$ cat src/rtl/serdes_pkg.sv
// Shared definitions for the serializer / word-align deserializer pair.
package serdes_pkg;

  localparam int         SERDES_WIDTH = 8;
  localparam logic [7:0] SERDES_SYNC  = 8'hBC;

  typedef enum logic [1:0] {
    HUNT   = 2'd0,
    VERIFY = 2'd1,
    LOCKED = 2'd2
  } deser_state_t;

endpackage

$ cat src/rtl/deser_shift_reg.sv
// LSB-first receive shift register; exposes the post-edge value so the
// parent can detect a pattern completed by the bit arriving this cycle.
module deser_shift_reg #(
  parameter int WIDTH = 8
) (
  input  logic             CLK,
  input  logic             RESET,
  input  logic             din,
  output logic [WIDTH-1:0] sr_next
);

  logic [WIDTH-1:0] sr_q;
  logic [WIDTH-1:0] sr_d;

  // New bit enters at the MSB so a full word ends up with its first bit at [0].
  always_comb begin
    sr_d = {din, sr_q[WIDTH-1:1]};
  end

  always_ff @(posedge CLK or negedge RESET) begin
    if (!RESET) sr_q <= '0;
    else        sr_q <= sr_d;
  end

  assign sr_next = sr_d;

endmodule

$ cat src/rtl/word_align_deserializer.sv
// Hunts for a sync word in a serial stream, confirms it one word later,
// then emits aligned parallel words with a one-cycle valid strobe.
module word_align_deserializer
  import serdes_pkg::*;
#(
  parameter int               WIDTH     = SERDES_WIDTH,
  parameter logic [WIDTH-1:0] SYNC_WORD = WIDTH'(SERDES_SYNC)
) (
  input  logic             CLK,
  input  logic             RESET,
  input  logic             SERIAL_IN,
  input  logic             RESYNC,
  output logic [WIDTH-1:0] PAR_OUT,
  output logic             PAR_VALID,
  output logic             IS_SYNC,
  output logic             LOCKED
);

  localparam int CW = (WIDTH > 1) ? $clog2(WIDTH) : 1;

  logic [WIDTH-1:0] sr_next;

  deser_shift_reg #(.WIDTH(WIDTH)) u_sr (
    .CLK     (CLK),
    .RESET   (RESET),
    .din     (SERIAL_IN),
    .sr_next (sr_next)
  );

  deser_state_t     state_q,     state_d;
  logic [CW-1:0]    cnt_q,       cnt_d;
  logic [WIDTH-1:0] par_out_q,   par_out_d;
  logic             par_valid_q, par_valid_d;
  logic             is_sync_q,   is_sync_d;
  logic             locked_q,    locked_d;

  logic match;
  logic boundary;
  logic [CW-1:0] cnt_inc;

  assign match    = (sr_next == SYNC_WORD);
  assign boundary = (cnt_q == CW'(WIDTH - 1));
  assign cnt_inc  = boundary ? '0 : cnt_q + CW'(1);

  always_comb begin
    state_d     = state_q;
    cnt_d       = cnt_q;
    par_out_d   = par_out_q;
    par_valid_d = 1'b0;
    is_sync_d   = 1'b0;
    if (RESYNC) begin
      // Drops any partial word; a match seen on this edge is not acted on.
      state_d = HUNT;
      cnt_d   = '0;
    end else begin
      case (state_q)
        HUNT: begin
          cnt_d = '0;
          if (match) state_d = VERIFY;
        end
        VERIFY: begin
          cnt_d = cnt_inc;
          if (boundary) state_d = match ? serdes_pkg::LOCKED : HUNT;
        end
        serdes_pkg::LOCKED: begin
          cnt_d = cnt_inc;
          if (boundary) begin
            par_out_d   = sr_next;
            par_valid_d = 1'b1;
            is_sync_d   = match;
          end
        end
        default: begin
          state_d = HUNT;
          cnt_d   = '0;
        end
      endcase
    end
    locked_d = (state_d == serdes_pkg::LOCKED);
  end

  always_ff @(posedge CLK or negedge RESET) begin
    if (!RESET) begin
      state_q     <= HUNT;
      cnt_q       <= '0;
      par_out_q   <= '0;
      par_valid_q <= 1'b0;
      is_sync_q   <= 1'b0;
      locked_q    <= 1'b0;
    end else begin
      state_q     <= state_d;
      cnt_q       <= cnt_d;
      par_out_q   <= par_out_d;
      par_valid_q <= par_valid_d;
      is_sync_q   <= is_sync_d;
      locked_q    <= locked_d;
    end
  end

  assign PAR_OUT   = par_out_q;
  assign PAR_VALID = par_valid_q;
  assign IS_SYNC   = is_sync_q;
  assign LOCKED    = locked_q;

endmodule
$ cat config.mk
export PLATFORM = asap7
export DESIGN_NAME = word_align_deserializer
export DESIGN_NICKNAME = d
export VERILOG_FILES = /design/src/rtl/serdes_pkg.sv /design/src/rtl/deser_shift_reg.sv /design/src/rtl/word_align_deserializer.sv
export SDC_FILE = /design/constraint.sdc
export NUM_CORES = 1
export LEC_CHECK = 0
export ABC_AREA = 1
export BUFFER_PORTS_ARGS = -buffer_cell BUFx2_ASAP7_75t_R
export CORE_UTILIZATION = 45
export CORNER = TC
export DETAILED_ROUTE_END_ITERATION = 16
export PLACE_DENSITY = 0.76
export SLEW_MARGIN = 10
export SYNTH_ARGS = -nofsm -noshare
export SYNTH_HDL_FRONTEND = slang
export SYNTH_HIERARCHICAL = 1
export SYNTH_MINIMUM_KEEP_SIZE = 0
export SYNTH_SLANG_ARGS = --single-unit
$ cat constraint.sdc
# times in ps, capacitances in fF
create_clock -name CLK -period 205 [get_ports CLK]
set_input_delay 0 -clock CLK [delete_from_list [all_inputs] [get_ports CLK]]
set_output_delay 0 -clock CLK [all_outputs]
set_load 5 [all_outputs]
==> results.ini, run 1 <==
[run_status]
status = complete, no violations

[synth]
synth_comb_area_leader = simple AND/OR/NAND/NOR gates
synth-simple-area-share = 0.309
syn_inst = 102
ys.warnings.count = 33
synth_top_area_cell = DFFASRHQNx1
synth_seq_area_share = 0.482
synth_ff_type = DFFASRHQNx1
synth_adder_area_share = 0
yosys.area_share.xor_xnor = 0.0185
synth_compound_area_frac = 0.0734
synth_seq_cells = 22
synth.most_common_cell = DFFASRHQNx1
synth_common_cells = 22 x DFFASRHQNx1, 11 x NAND2x2, 10 x OAI21x1
syn_avg_cell_area_um2 = 0.170
synth.distinct_cells = 20
netlist_area_um2 = 17.3
yosysTopAreaCellShare = 0.482
synth_area_leaders = DFFASRHQNx1 48%, NAND2x2 9.3%, NAND3x1 7.4%
async_reset_ff_frac = 1.00

[critical_path]
crit_top_cell = NAND2x2
crit_path_end_kind = flip-flop
critical_path_class = reg -> reg
worstPathMaxFanout = 9
path_buf_inv = 1
crit_chain = INVx4 > NOR2x2 > NAND2x2 > OAI21x1 > NAND2x2
critPathMaxStageDelay_ps = 78
cp_data_required_time_ps = 238
ff2ff_setup_slack_ps = 7
cp_top_family = flip-flops
crit_arrival_ps = 231
slowest_stage = DFFASRHQNx1
cp-start-kind = flip-flop

[detailed_routing]
post_drt_wl_per_cell_um = 1.26
wirelength_um = 250
routed_via_density = 4.77
drtIter0Drc = 32
drc_errors = 0
dr.pass1.iters = 3
vias = 945
final_antenna_net_count = 0

[global_routing]
grt_pass1_wl_um = 407
grt_use_total = 0.0480
grt_pass1_vias = 917
overflow = 0
grt_start_max_net_pins = 23

[floorplan]
die_x_um = 8.20
initial_core_util = 0.473
core-area_um2 = 36.6
die_height_um = 8.20
dieArea_um2 = 67.2
ioPinCount = 15
rows = 22

[timing]
setup_violations = 0
timing.hold.ws_ps = 2.64
drv_slew = 0
fin_crit_sh = 0.968
tightest_slew_ps = 93.4
slew_headroom = 0.708
fin_skew_ps = 5.11
max_freq_mhz = 5040
fin_ws_ps = 6.61
min_period_ps = 198
tns_ps = 0
hold_violations = 0

[place]
port_buffers = 14
place_area_um2 = 20.1
preCtsSetupSlack_ps = -3.67
routabilityCongestion = 0.480
hpwl_um = 177

[cts]
clk_latency_ps = 49
clk_pin_slew_ps = 39
cts_tree = done
root_buffer = BUFx2
h-tree-depth = 1
clkSinkCount = 22
cts_buffer_depth = 2
cts_buffers = 3

[cells_and_area]
stdcell_area_um2 = 22.0
layout-drive-gt1-share = 0.468
fillCellCount = 196
insertedDiodeCount = 0
area_growth_pct = 27.1
final_net_count = 159

[hold_path]
min_path_type = in -> async

[pwr]
comb_power_share = 0.105
pwr-share-seq = 0.527
power.leakage_uw = 0.0157
p_total_uw = 153
intPower_uw = 101
clockPowerShare = 0.368
switching_share = 0.340
power.density_nw_per_um2 = 6990
vdd_drop_max_mv = 2.04
p_switching_uw = 52.2

[job]
maxCapViolations = 0

## registers in the layout, summed over array words and instances, names as in the netlist
name       cells
u_sr/sr_q      7
IS_SYNC        1
state_q        2
PAR_OUT        8
cnt_q          3
PAR_VALID      1
## power by group through the flow
stage               clock, uW  combinational [uW]  sequential [uW]
floorplan                   0                9.04             83.8
global placement            0                13.2             83.8
detailed placement          0                13.4             83.9
CTS                      57.7                15.7             80.9
global route             62.3                17.1             80.9
finish                   56.5                16.1             80.9
## layout make-up
type	count	area, um2	area share
sequential	22	8.34	0.380
multi-input combinational	53	7.30	0.332
timing repair buffer	29	2.33	0.106
inverter	24	1.46	0.0664
tap	44	1.28	0.0584
tie	22	0.962	0.0438
clock buffer	3	0.219	0.00995
clock inverter	1	0.0729	0.00332
## cell families after synthesis
| group | count (synthesis) |
|---|---|
| AOI/OAI and AO/OA | 11 |
| buffers and inverters | 27 |
| xor gates and xnor gates | 2 |
| and+or+nand+nor | 38 |
| DFF | 22 |
| other | 2 |
## cells in the final DEF (no fill, tap or decap), drive strengths merged
master / n
DFFASRHQN: 22
TIEHI: 22
NAND3: 8
OA21: 1
OR3: 1
XOR2: 1
NOR2: 8
XNOR2: 1
INV: 25
NOR3: 4
NAND2: 19
BUF: 32
OAI21: 10
## worst min-delay path: cells and delay by family
kind	cells	cell delay, ps
buffers and inverters	4	92
## repair_timing
item / 4_1_cts / 5_1_grt
setup buffers: 3 / 3
setup endpoints to repair: 10 / 8
gates cloned: 0 / 2
hold endpoints to repair: 25 / 1
hold buffers: 7 / 1
resized for setup: 0 / 1
pin swaps: 1 / 2
## stage by stage
| stage | utilization | instances |
|---|---|---|
| detailed placement | 0.549 | 178 |
| global placement | 0.549 | 178 |
| CTS | 0.580 | 192 |
| global route | 0.601 | 198 |
| floorplan | - | 122 |
| finish | 0.601 | 198 |
## routing by layer
layer | track usage | vias to the layer above | wire length (um) | part of all wire
M1 | - | 380 | - | -
M2 | 0.104 | 527 | 98 | 0.39
M3 | 0.0939 | 28 | 126 | 0.50
M4 | 0.0172 | 10 | 15 | 0.060
M5 | 0.0219 | 0 | 9 | 0.036
M6 | 0 | 0 | 0 | 0
M7 | 0 | - | 0 | 0
## worst paths after layout
check,from,to,cells past startpoint
setup reg to reg,state_q[0]$_DFF_PN0_,PAR_OUT[5]$_DFFE_PN0P_,5
hold / removal,RESET,PAR_OUT[1]$_DFFE_PN0P_,4
hold reg to reg,u_sr/sr_q[6]$_DFF_PN0_,u_sr/sr_q[5]$_DFF_PN0_,1
setup / recovery,state_q[0]$_DFF_PN0_,PAR_OUT[5]$_DFFE_PN0P_,5
max in group asynchronous,RESET,state_q[1]$_DFF_PN0_,4
min in group CLK,RESYNC,state_q[0]$_DFF_PN0_,4
No activity file was read; power rests on OpenSTA's default activity.
==> inputs of run 2 (changes only) <==
HOLD_SLACK_MARGIN = 3.0   (was unset)
clock period = 190 ps   (was 205 ps; I/O delays follow)
==> results.ini, run 2 (synthesis gave the netlist of run 1 again) <==
[run_status]
status = finished, violations left  ; was complete, no violations
violations = negative setup slack

[hold_path]
min_path_type = in -> reg  ; was in -> async
holdPathStages = 5
hold_end = state_q[1]$_DFF_PN0_
hold_path_startpoint = RESYNC

[critical_path]
critical_path_class = reg -> reg  ; unchanged
r2r_start = state_q[0]$_DFF_PN0_  ; unchanged
ff2ff_setup_slack_ps = -4  ; was 7 ps
crit_top_cell = NAND2x2  ; unchanged
crit_chain = INVx4 > NOR2x2 > NAND2x2 > OAI21x1 > NAND2x2  ; unchanged
cp_top_family = flip-flops  ; unchanged
crit_path_end_kind = flip-flop  ; unchanged
crit_arrival_ps = 227  ; was 231 ps
path_buf_inv = 1  ; unchanged
cp-start-kind = flip-flop  ; unchanged
critPathMaxStageDelay_ps = 79  ; was 78 ps
slowest_stage = DFFASRHQNx1  ; unchanged
worstPathMaxFanout = 5  ; was 9
cp_data_required_time_ps = 223  ; was 238 ps
regToRegEndpoint = PAR_OUT[5]$_DFFE_PN0P_  ; unchanged
r2r_cells = 5  ; unchanged

[place]
hpwl_um = 181  ; was 177 um
port_buffers = 14  ; unchanged
dp.cells = 182  ; was 178
routabilityCongestion = 0.482  ; was 0.480
preCtsSetupSlack_ps = -9.09  ; was -3.67 ps
place_area_um2 = 20.5  ; was 20.1 um2

[global_routing]
grt_pass1_wl_um = 461  ; was 407 um
grt_start_max_net_pins = 23  ; unchanged
grt_pass1_vias = 1005  ; was 917
grt_use_total = 0.0548  ; was 0.0480
overflow = 0  ; unchanged

[detailed_routing]
wirelength_um = 265  ; was 250 um
post_drt_wl_per_cell_um = 1.30  ; was 1.26 um
routed_via_density = 4.89  ; was 4.77
vias = 998  ; was 945
drtIter0Drc = 9  ; was 32
drc_errors = 0  ; unchanged
final_antenna_net_count = 0  ; unchanged
dr.pass1.iters = 2  ; was 3

[job]
maxCapViolations = 0  ; unchanged

[timing]
tns_ps = -18.0  ; was 0 ps
setup_violations = 7  ; was 0
rsz0062_at_grt = yes
drv_slew = 0  ; unchanged
hold_violations = 0  ; unchanged
fin_skew_ps = 5.58  ; was 5.11 ps
fin_ws_ps = -4.18  ; was 6.61 ps
fin_crit_sh = 1.02  ; was 0.968
tightest_slew_ps = 96.4  ; was 93.4 ps
min_period_ps = 194  ; was 198 ps
slew_headroom = 0.699  ; was 0.708
max_freq_mhz = 5150  ; was 5040 MHz
timing.hold.ws_ps = 14.6  ; was 2.64 ps

[cells_and_area]
final_net_count = 165  ; was 159
mostFrequentLayoutCell = BUFx2  ; unchanged
area_growth_pct = 31.0  ; was 27.1%
layout-drive-gt1-share = 0.494  ; was 0.468
final_cell_count_no_fill = 204  ; was 198
stdcell_area_um2 = 22.7  ; was 22.0 um2
insertedDiodeCount = 0  ; unchanged
largest_reg_flops = 8  ; unchanged
layout_common_cells = 26 x BUFx2, 22 x DFFASRHQNx1, 22 x TIEHIx1, 13 x NAND2x2, 10 x OAI21x1  ; was 25 x BUFx2, 22 x DFFASRHQNx1, 22 x TIEHIx1, 11 x NAND2x2, 10 x OAI21x1

[cts]
cts_tree = done  ; unchanged
cts_buffer_depth = 2  ; unchanged
h-tree-depth = 1  ; unchanged
clkSinkCount = 22  ; unchanged
root_buffer = BUFx2  ; unchanged
clk_pin_slew_ps = 40  ; was 39 ps
clk_latency_ps = 50  ; was 49 ps
cts_buffers = 3  ; unchanged

[pwr]
power.leakage_uw = 0.0169  ; was 0.0157 uW
vdd_drop_max_mv = 2.58  ; was 2.04 mV
power.density_nw_per_um2 = 7410  ; was 6990 nW/um2

[floorplan]
core-area_um2 = 36.6  ; unchanged
dieArea_um2 = 67.2  ; unchanged
initial_core_util = 0.473  ; unchanged
rows = 22  ; unchanged
ioPinCount = 15  ; unchanged
die_x_um = 8.20  ; unchanged
die_height_um = 8.20  ; unchanged

-- run 2: cell types whose count changed in the layout (fill, tap and decap cells not counted) --
| cell | previous run | this run |
|---|---|---|
| BUFx2 | 25 | 26 |
| NAND2x2 | 11 | 13 |
| NAND2x1 | 8 | 7 |
| BUFx6f | 2 | 3 |
| BUFx3 | 5 | 8 |
-- run 2: timing repair --
action	4_1_cts	5_1_grt
endpoints found under the setup margin	13	10
cloned	3	0
hold buffers	10	0
gates resized for setup	6	0
pin swaps	3	9
setup buffers	4	1
hold endpoints to repair	27	0
-- run 2: area by class of cell --
cell class,instances,area [um2]
clock inverters,1,0.0729
multi-input cells,54,7.51
flip-flops and latches,22,8.34
inverters,24,1.46
well taps,44,1.28
repair buffers,34,2.81
fillers,167,13.9
clock buffers,3,0.219
tie cells,22,0.962
-- run 2: worst reg2reg max path, stage by stage (launching register included) --
cell and delay (ps):
DFFASRHQNx1 79, INVx4 20, NOR2x2 19, NAND2x2 26, OAI21x1 20, NAND2x2 14
-- run 2: power breakdown --
group	switching, uW	leakage [uW]	total, uW	internal (uW)
Sequential	1.72	0.00336	87.2	85.5
Combinational	12.8	0.0133	18.4	5.62
Clock	43.6	0.000281	62.3	18.6
Total	58.2	0.0169	168	110
-- run 2: metal layers --
layer	GRT usage	routed length (um)	up-vias
M7	0	0	-
M3	0.115	141	40
M1	-	-	394
M6	0	0	0
M5	0.0219	7	0
M4	0.0166	15	11
M2	0.115	100	553
-- run 2: worst max path at each step --
stage | startpoint | endpoint | slack [ps] | depth (start not counted)
2_1_floorplan | state_q[0]$_DFF_PN0_ | PAR_OUT[0]$_DFFE_PN0P_ | -3 | 5
3_3_place_gp | cnt_q[1]$_DFF_PN0_ | PAR_OUT[5]$_DFFE_PN0P_ | -5 | 4
3_5_place_dp | state_q[0]$_DFF_PN0_ | cnt_q[1]$_DFF_PN0_ | -9 | 4
4_1_cts | state_q[0]$_DFF_PN0_ | PAR_OUT[2]$_DFFE_PN0P_ | -6 | 5
5_1_grt | state_q[0]$_DFF_PN0_ | PAR_OUT[3]$_DFFE_PN0P_ | -12 | 5
6_report | state_q[0]$_DFF_PN0_ | PAR_OUT[5]$_DFFE_PN0P_ | -4 | 5
-- run 2: per-stage QoR --
stage               total power [uW]   util
floorplan                        100      -
global placement                 105  0.560
detailed placement               105  0.560
CTS                              168  0.617
global route                     173  0.620
finish                           168  0.620
==> inputs of run 3 (changes only) <==
CORE_UTILIZATION = 57   (was 45)
PLACE_DENSITY = 0.89   (was 0.76)
clock period = 180 ps   (was 190 ps; I/O delays follow)
==> results.ini, run 3 (synthesis gave the netlist of run 1 again) <==
[cts]
cts_buffers = 3  ; unchanged
clkSinkCount = 22  ; unchanged
h-tree-depth = 1  ; unchanged
root_buffer = BUFx2  ; unchanged
clk_latency_ps = 49  ; was 50 ps
clk_pin_slew_ps = 39  ; was 40 ps
cts_tree = done  ; unchanged
cts_buffer_depth = 2  ; unchanged

[detailed_routing]
final_antenna_net_count = 0  ; unchanged
dr.pass1.iters = 4  ; was 2
routed_via_density = 5.19  ; was 4.89
drtIter0Drc = 30  ; was 9
vias = 1059  ; was 998
wirelength_um = 301  ; was 265 um
post_drt_wl_per_cell_um = 1.48  ; was 1.30 um
drc_errors = 0  ; unchanged

[pwr]
power.density_nw_per_um2 = 8310  ; was 7410 nW/um2
vdd_drop_max_mv = 6.56  ; was 2.58 mV
clockPowerShare = 0.421  ; was 0.371
p_switching_uw = 61.0  ; was 58.2 uW
switching_share = 0.316  ; was 0.346
power.leakage_uw = 0.0194  ; was 0.0169 uW
pwr-share-seq = 0.478  ; was 0.519
intPower_uw = 132  ; was 110 uW
comb_power_share = 0.100  ; was 0.110

[run_status]
status = finished, violations left  ; unchanged
violations = negative setup slack  ; unchanged

[place]
routabilityCongestion = 0.467  ; was 0.482
port_buffers = 14  ; unchanged
hpwl_um = 186  ; was 181 um
dp.cells = 182  ; unchanged

[cells_and_area]
final_net_count = 169  ; was 165
layout-drive-gt1-share = 0.518  ; was 0.494
area_growth_pct = 34.2  ; was 31.0%
mostFrequentLayoutCell = BUFx2  ; unchanged
layout_common_cells = 25 x BUFx2, 22 x DFFASRHQNx1, 22 x TIEHIx1, 14 x NAND2x2, 10 x OAI21x1  ; was 26 x BUFx2, 22 x DFFASRHQNx1, 22 x TIEHIx1, 13 x NAND2x2, 10 x OAI21x1
insertedDiodeCount = 0  ; unchanged
final_cell_count_no_fill = 204  ; unchanged
seqCellArea_um2 = 8.34  ; unchanged
multi_input_area_um2 = 7.33  ; was 7.51 um2
largest_reg_flops = 8  ; unchanged
fillCellCount = 130  ; was 167

[floorplan]
initial_core_util = 0.587  ; was 0.473
ioPinCount = 15  ; unchanged
die_height_um = 7.51  ; was 8.20 um
core-area_um2 = 29.5  ; was 36.6 um2
dieArea_um2 = 56.4  ; was 67.2 um2
rows = 20  ; was 22
die_x_um = 7.51  ; was 8.20 um

[critical_path]
critical_path_class = reg -> reg  ; unchanged
crit_arrival_ps = 226  ; was 227 ps
critPathMaxStageDelay_ps = 80  ; was 79 ps
crit_path_end_kind = flip-flop  ; unchanged
worstPathMaxFanout = 5  ; unchanged
crit_top_cell = BUFx6f  ; was NAND2x2
crit_chain = BUFx6f > NOR3x2 > BUFx6f > NAND3x1 > NAND2x2  ; was INVx4 > NOR2x2 > NAND2x2 > OAI21x1 > NAND2x2
slowest_stage = DFFASRHQNx1  ; unchanged
cp-start-kind = flip-flop  ; unchanged
cp_data_required_time_ps = 213  ; was 223 ps

[timing]
tns_ps = -120  ; was -18.0 ps
hold_violations = 0  ; unchanged
slew_headroom = 0.698  ; was 0.699
fin_skew_ps = 4.28  ; was 5.58 ps
fin_crit_sh = 1.07  ; was 1.02
max_freq_mhz = 5170  ; was 5150 MHz
rsz0062_at_grt = yes  ; unchanged
fin_ws_ps = -13.4  ; was -4.18 ps
setup_violations = 14  ; was 7
drv_slew = 0  ; unchanged
min_period_ps = 193  ; was 194 ps
tightest_slew_ps = 96.6  ; was 96.4 ps

[global_routing]
grt_start_max_net_pins = 23  ; unchanged
grt_pass1_wl_um = 463  ; was 461 um
grt_pass1_vias = 979  ; was 1,005
grt_use_total = 0.0648  ; was 0.0548
overflow = 0  ; unchanged

[hold_path]
min_path_type = in -> reg  ; unchanged

[job]
maxCapViolations = 0  ; unchanged

[run 3: worst paths after layout]
kind                                          end  slack [ps]              startpoint  cells past startpoint
max                        PAR_OUT[1]$_DFFE_PN0P_         -13      cnt_q[1]$_DFF_PN0_                      5
min                          state_q[0]$_DFF_PN0_           5                  RESYNC                      4
max reg2reg                PAR_OUT[1]$_DFFE_PN0P_         -13      cnt_q[1]$_DFF_PN0_                      5
min reg2reg                u_sr/sr_q[4]$_DFF_PN0_          52  u_sr/sr_q[5]$_DFF_PN0_                      1
max in group asynchronous    state_q[0]$_DFF_PN0_         133                   RESET                      5
min in group asynchronous  PAR_OUT[3]$_DFFE_PN0P_          17                   RESET                      5
[run 3: power by group through the flow]
| stage | Clock (uW) | Combinational, uW | Sequential (uW) |
|---|---|---|---|
| after floorplan | 0 | 10.3 | 95.4 |
| after global placement | 0 | 15.0 | 95.5 |
| after detailed placement | 0 | 15.1 | 95.6 |
| after CTS | 79.8 | 18.4 | 92.3 |
| after global routing | 84.0 | 20.5 | 92.3 |
| final | 81.2 | 19.4 | 92.2 |
[run 3: final cells by class]
type / count / share of cell area
Tie cell: 22 / 0.0415
Inverter: 24 / 0.0628
Timing Repair Buffer: 39 / 0.153
Sequential cell: 22 / 0.359
Tap cell: 40 / 0.0503
Clock buffer: 4 / 0.0170
Multi-Input combinational cell: 53 / 0.316
[run 3: metal layers]
metal | track usage | vias up | wire (um)
M7 | 0 | - | 0
M6 | 0 | 0 | 0
M5 | 0.0170 | 0 | 7
M4 | 0.0210 | 10 | 27
M3 | 0.149 | 52 | 170
M2 | 0.126 | 597 | 96
M1 | - | 400 | -
[run 3: repair_timing]
action | 4_1_cts | 5_1_grt
gates resized for setup | 3 | 2
hold buffers | 8 | 1
gates cloned | 1 | 1
pin swaps | 2 | 7
endpoints found under the hold margin | 25 | 1
setup buffers | 6 | 1
setup endpoints to repair | 16 | 16
[run 3: critical path, delay by kind of cell, from the launching register on]
kind | cells | cell delay (ps)
and+or+nand+nor | 3 | 45
DFF | 1 | 80
buffers and inverters | 2 | 52
[run 3: through the flow]
step	total power (uW)	instance area (um2)	worst slack [ps]	hold WS (ps)	util
after detailed placement	111	21.0	-26.2	10.5	0.711
final	193	23.2	-13.4	5.01	0.788
after CTS	191	22.9	-12.5	3.69	0.777
after global placement	110	21.0	-21.8	10.1	0.711
after global routing	197	23.2	-19.3	5.00	0.788
after floorplan	106	18.2	-13.1	-21.2	-
